**config.mk**
```make
export PLATFORM = asap7
export DESIGN_NAME = music_sequencer
export DESIGN_NICKNAME = d
export VERILOG_FILES = /design/src/rtl/music_sequencer.sv
export SDC_FILE = /design/constraint.sdc
export NUM_CORES = 1
export LEC_CHECK = 0
export ABC_AREA = 1
export BUFFER_PORTS_ARGS = -buffer_cell BUFx4_ASAP7_75t_R
export CORE_ASPECT_RATIO = 0.9
export CORE_MARGIN = 2
export CORE_UTILIZATION = 50
export CORNER = TC
export DETAILED_ROUTE_END_ITERATION = 10
export HOLD_SLACK_MARGIN = 2.0
export PLACE_DENSITY = 0.72
export SYNTH_ARGS = -nofsm -noshare
export SYNTH_HDL_FRONTEND = slang
export SYNTH_SLANG_ARGS = --single-unit
```
**constraint.sdc**
```tcl
# times in ps, capacitances in fF
create_clock -name clk -period 430 [get_ports clk]
set_input_delay 64.5 -clock clk [delete_from_list [all_inputs] [get_ports clk]]
set_output_delay 64.5 -clock clk [all_outputs]
set_load 1 [all_outputs]
```
**src/rtl/music_sequencer.sv**
```systemverilog
// music_sequencer: playback controller for the background-music note ROM.
// Walks a latched address window at a fixed step rate, with play/pause/stop
// and looping, and drives a registered note code plus gate.
// Optional articulation gap: define MUSIC_ARTIC_EN to force the gate low for
// the last ARTIC_GAP cycles of each HOLD.
module music_sequencer #(
    parameter int ADDR_W    = 8,
    parameter int DIV_W     = 24,
    parameter int ARTIC_GAP = 16
) (
    input  logic              clk,
    input  logic              rst,
    input  logic              play,
    input  logic              pause,
    input  logic              stop,
    input  logic              loop_en,
    input  logic [ADDR_W-1:0] loop_start,
    input  logic [ADDR_W-1:0] loop_end,
    input  logic [DIV_W-1:0]  step_div,
    output logic [ADDR_W-1:0] rom_addr,
    input  logic [7:0]        rom_note,
    output logic [5:0]        note_out,
    output logic              note_on,
    output logic              step_strobe,
    output logic              playing,
    output logic              paused,
    output logic              done
);

`ifdef MUSIC_ARTIC_EN
    localparam logic ARTIC_EN = 1'b1;
`else
    localparam logic ARTIC_EN = 1'b0;
`endif

    typedef enum logic [2:0] {
        S_IDLE, S_FETCH, S_LATCH, S_HOLD, S_PAUSED, S_DONE
    } state_t;

    state_t            state_q, state_d;
    logic [ADDR_W-1:0] addr_q, addr_d;
    logic [5:0]        note_q, note_d;
    logic [DIV_W-1:0]  cnt_q, cnt_d;
    logic              pend_q, pend_d;
    logic [ADDR_W-1:0] start_lat_q, start_lat_d;
    logic [ADDR_W-1:0] end_lat_q, end_lat_d;
    logic [DIV_W-1:0]  div_lat_q, div_lat_d;
    logic              strobe_q, strobe_d;
    logic              note_on_q, note_on_d;
    logic              playing_q, playing_d;
    logic              paused_q, paused_d;
    logic              done_q, done_d;
    logic [DIV_W-1:0]  div_eff;
    logic              unused_rom_bits;

    // The two top ROM bits carry no meaning for playback.
    assign unused_rom_bits = ^rom_note[7:6];

    // Step-rate clamp, next-state, datapath and registered-output decode.
    always_comb begin
        state_d     = state_q;
        addr_d      = addr_q;
        note_d      = note_q;
        cnt_d       = cnt_q;
        pend_d      = pend_q;
        start_lat_d = start_lat_q;
        end_lat_d   = end_lat_q;
        div_lat_d   = div_lat_q;
        strobe_d    = 1'b0;
        div_eff     = (step_div < DIV_W'(3)) ? DIV_W'(3) : step_div;

        if (stop) begin
            state_d = S_IDLE;
            addr_d  = '0;
            note_d  = '0;
            cnt_d   = '0;
            pend_d  = 1'b0;
        end else begin
            case (state_q)
                S_IDLE, S_DONE: begin
                    if (play && !pause) begin
                        start_lat_d = loop_start;
                        end_lat_d   = loop_end;
                        div_lat_d   = div_eff;
                        addr_d      = loop_start;
                        state_d     = S_FETCH;
                    end
                end
                S_FETCH: begin
                    if (pause) pend_d = 1'b1;
                    state_d = S_LATCH;
                end
                S_LATCH: begin
                    note_d   = rom_note[5:0];
                    cnt_d    = div_lat_q - DIV_W'(3);
                    strobe_d = 1'b1;
                    if (pend_q || pause) begin
                        state_d = S_PAUSED;
                        pend_d  = 1'b0;
                    end else begin
                        state_d = S_HOLD;
                    end
                end
                S_HOLD: begin
                    if (cnt_q == '0) begin
                        // A pause landing on the last HOLD cycle is deferred
                        // to the next LATCH so the step length stays exact.
                        if (addr_q == end_lat_q) begin
                            if (loop_en) begin
                                addr_d  = start_lat_q;
                                state_d = S_FETCH;
                                if (pause) pend_d = 1'b1;
                            end else begin
                                note_d  = '0;
                                state_d = S_DONE;
                            end
                        end else begin
                            addr_d  = addr_q + ADDR_W'(1);
                            state_d = S_FETCH;
                            if (pause) pend_d = 1'b1;
                        end
                    end else begin
                        // The pausing cycle still counts as a HOLD cycle.
                        cnt_d = cnt_q - DIV_W'(1);
                        if (pause) state_d = S_PAUSED;
                    end
                end
                S_PAUSED: begin
                    if (play && !pause) state_d = S_HOLD;
                end
                default: state_d = S_IDLE;
            endcase
        end

        playing_d = (state_d == S_FETCH) || (state_d == S_LATCH) || (state_d == S_HOLD);
        paused_d  = (state_d == S_PAUSED);
        done_d    = (state_d == S_DONE);
        note_on_d = playing_d && (note_d != '0) &&
                    !(ARTIC_EN && (state_d == S_HOLD) && (cnt_d < DIV_W'(ARTIC_GAP)));
    end

    // State and output registers with synchronous reset.
    always_ff @(posedge clk) begin
        if (rst) begin
            state_q     <= S_IDLE;
            addr_q      <= '0;
            note_q      <= '0;
            cnt_q       <= '0;
            pend_q      <= 1'b0;
            start_lat_q <= '0;
            end_lat_q   <= '0;
            div_lat_q   <= '0;
            strobe_q    <= 1'b0;
            note_on_q   <= 1'b0;
            playing_q   <= 1'b0;
            paused_q    <= 1'b0;
            done_q      <= 1'b0;
        end else begin
            state_q     <= state_d;
            addr_q      <= addr_d;
            note_q      <= note_d;
            cnt_q       <= cnt_d;
            pend_q      <= pend_d;
            start_lat_q <= start_lat_d;
            end_lat_q   <= end_lat_d;
            div_lat_q   <= div_lat_d;
            strobe_q    <= strobe_d;
            note_on_q   <= note_on_d;
            playing_q   <= playing_d;
            paused_q    <= paused_d;
            done_q      <= done_d;
        end
    end

    assign rom_addr    = addr_q;
    assign note_out    = note_q;
    assign note_on     = note_on_q;
    assign step_strobe = strobe_q;
    assign playing     = playing_q;
    assign paused      = paused_q;
    assign done        = done_q;

endmodule

```
==> impl_results.md <==
- Status: finished clean
- Net Sw Power: between 0.15 and 0.2 mW
- GRT Util Overall: 7.43%
- Worst R2R Path Depth: 13
- CTS root buf: BUFx4
- Switching Fraction: 28.5%
- Pre-Repair DR Iteration Count: 4
- DRC viols: 0
- Max Slew Vio Count: 0
- WL/cell: between 2 and 2.5 um
- I/O Pins: 73
- Crit Path Max Fanout: 19
- Post-synthesis xor/xnor area fraction: 4.67%
- Nets: between 700 and 800
- Ys Warns: 1
- Worst EP arrival: 444 ps
- Fmax achieved: 2550 MHz
- Worst-Margin Slew: 207 ps
- HPWL after detailed placement: approximately 1.3 mm
- Period utilization: 91.1%
- Setup-failing EPs final: 0
- Fin Clk Skew: 6.12 ps
- Syn Std Cell Area: 79.1 um^2
- Seq/Total Area, Yosys: approximately a third
- Initial cell density of the core: 51.7%
- Hold Path Class: in2reg
- Full die area: 275 um^2
- Pwr Density: 6270 nW/um^2
- TritonCTS clock tree: done
- Largest net degree at the start of global routing: 34
- Post-synthesis compound-gate area fraction: 31.5%
- Chip width: 17.3 um
- Vias per cell: 7.06
- Clk slew on worst S/H paths: 31 ps
- Total number of vias: around 5700
- Antenna Nets Post-Route: 0
- Layout area overhead: 13.4%
- Setup tns final: 0 ps
- Total grt overflow: 0
- Vias in the first global route: 5538
- WP buf/inv: 3
- Post-CTS Hold Fix Bufs: 0
- Worst stage delay on the critical path: 72 ps
- Final wirelength: 1.64 mm
- RD Place Congestion: 0.549
- CP Cell Sequence: NAND2x2 -> NOR2x2 -> NAND2x2 -> INVx3 -> NAND2x2 -> NOR2x2 -> NAND2x2 -> INVx2 -> AO21x2 -> INVx3 -> OAI21x1 -> AO21x1 -> AOI21x1
- VDD IR max: 2620 uV
- PortBufs: 70
- CP top delay family: simple AND/OR/NAND/NOR gates
- Clock latency on the worst-skew pair: 67 ps
- Die Span Y: around 16 um
- First-pass GRT wire length: around 2.7 mm
- Max clock buf depth: 2
- Adder-cell share of the synthesized area: 0%
- Core area: roughly 150 um^2
- CTS Buf Count: 9
- Crit path required time: 482 ps
- Ant. Diodes: 0
- Crit. End Element: register
- Leak: approximately 86 nW
- Share of post-route cells with drive strength above 1: about 34%
- Syn Nets: 709
- # fillers: 867
- Final core utilization: 58.6%
- CTS resizes: 0
- Setup CP Type: reg2reg
- Fin crit period: 392 ps
- Simple-Gate Fraction of Synth Area: 23.4%
- Post-synthesis cell count: about 660
- Hold_ws: 24.6 ps
- Setup Buffers After CTS: 0
- Final Hold Vio Count: 0
- CP Launch Type: register
- RSZ-0062 raised after global routing: false
- Largest family of logic cells by synthesized area: compound AO/OA/AOI/OAI gates
- Row cnt: 43
- Max cap viols: 0
- Comb power frac: between 20 and 25%
- Internal power: 0.402 mW
- Levels on crit path: 13
- Rel. slew slack: between 30% and 40%
- Htree depth: 3
- Clk pwr share: between 30% and 40%
- Slowest stage cell, crit path: DFFHQNx1
- Number of synthesized register bits: 87
- Synth unique cells: 36
- Sequential fraction of design power: between 40% and 50%
- Hold depth: 3
- Initial DRC Count: 124
- Mapped Avg Cell Area: 0.121 um^2
- Cell mode on critical path: NAND2x2
- Clk sinks: 87
## power by group through the flow
stage	clock (mW)	sequential (mW)	combinational, mW
5_1_grt	0.190	0.257	0.131
4_1_cts	0.182	0.256	0.125
6_report	0.181	0.256	0.125
2_1_floorplan	0	0.266	0.0980
3_5_place_dp	0	0.267	0.124
3_3_place_gp	0	0.266	0.123
## metal layers
layer | wire, um | global-route usage, % | share of wire (%)
M6 | 0 | 0 | 0
M5 | 66 | 2.05 | 4.0
M3 | 738 | 14.0 | 45
M2 | 684 | 17.2 | 42
M7 | 0 | 0 | 0
M4 | 151 | 2.93 | 9.2
## logic make-up (layout without fill, tap and decap cells)
kind of cell              Yosys count  after routing
xor gates and xnor gates           23             23
DFF                                87             87
AOI/OAI and AO/OA                 231            231
and+or+nand+nor                   192            192
buffers and inverters             122            190
## through the flow
step	instance area, um^2	setup slack [ps]	total power, mW	cells
finish	89.6	38.4	0.562	809
global route	89.6	18.5	0.577	809
CTS	89.6	40.5	0.563	809
detailed placement	87.4	41.7	0.391	793
global placement	87.4	46.6	0.389	793
floorplan	79.1	95.6	0.364	655
## final cells by class
| class | count | area (um^2) | share of cell area (%) |
|---|---|---|---|
| clock buffer | 14 | 2.04 | 2.28 |
| clock inverter | 2 | 0.175 | 0.195 |
| inverter | 92 | 4.16 | 4.64 |
| multi-input combinational | 446 | 47.1 | 52.6 |
| sequential | 87 | 25.4 | 28.3 |
| tap | 86 | 2.51 | 2.80 |
| timing repair buffer | 82 | 8.25 | 9.21 |
## synthesized netlist by cell type, drive strengths merged
library cell | count | area, um^2
OR2 | 3 | 0.262
XNOR2 | 7 | 1.12
AOI221 | 1 | 0.204
OR4 | 5 | 0.510
OA22 | 1 | 0.146
XOR2 | 16 | 2.57
AO32 | 2 | 0.233
NOR2 | 47 | 4.29
OR5 | 2 | 0.233
AOI21 | 52 | 6.07
DFFHQN | 87 | 25.4
BUF | 30 | 2.39
AND2 | 26 | 2.27
AOI22 | 2 | 0.292
OR3 | 13 | 1.14
AND5 | 1 | 0.117
AO22 | 9 | 1.18
NOR3 | 7 | 1.12
OAI21 | 23 | 2.68
AND4 | 4 | 0.408
AOI211 | 2 | 0.350
NAND3 | 8 | 1.28
OA21 | 62 | 6.33
NAND2 | 61 | 5.57
OA211 | 22 | 2.57
INV | 92 | 4.16
AND3 | 15 | 1.31
OAI22 | 1 | 0.146
AO21 | 54 | 4.74
## cell usage in the layout (no fill, tap or decap), drive strengths merged, types with 22 or more instances in the layout
cell type  instances
INV               94
NAND2             61
DFFHQN            87
OA211             22
AOI21             52
AO21              54
OAI21             23
BUF               96
OA21              62
AND2              26
NOR2              47
## path summary, 6_finish.rpt
path | from | slack, ps | endpoint
setup / recovery | cnt_q[0] | 38 | cnt_q[7]
hold reg to reg | start_lat_q[6] | 52 | start_lat_q[6]
hold / removal | loop_start[7] | 25 | rom_addr[7]
setup reg to reg | cnt_q[0] | 38 | cnt_q[7]
## flip-flops by register name (all words and copies together), names as in the netlist
name and cells:
state_q 3, note_out 6, playing 1, paused 1, pend_q 1, start_lat_q 8, note_on 1, done 1
end_lat_q 8, step_strobe 1, cnt_q 24, rom_addr 8, div_lat_q 24
## worst reg2reg max path: stages, from the launching register on
cell,delay (ps)
DFFHQNx1,72
NAND2x2,29
NOR2x2,19
NAND2x2,20
INVx3,17
NAND2x2,18
NOR2x2,17
NAND2x2,17
INVx2,11
AO21x2,45
INVx3,47
OAI21x1,26
AO21x1,28
AOI21x1,12
Power figures use the tool's default switching activity.
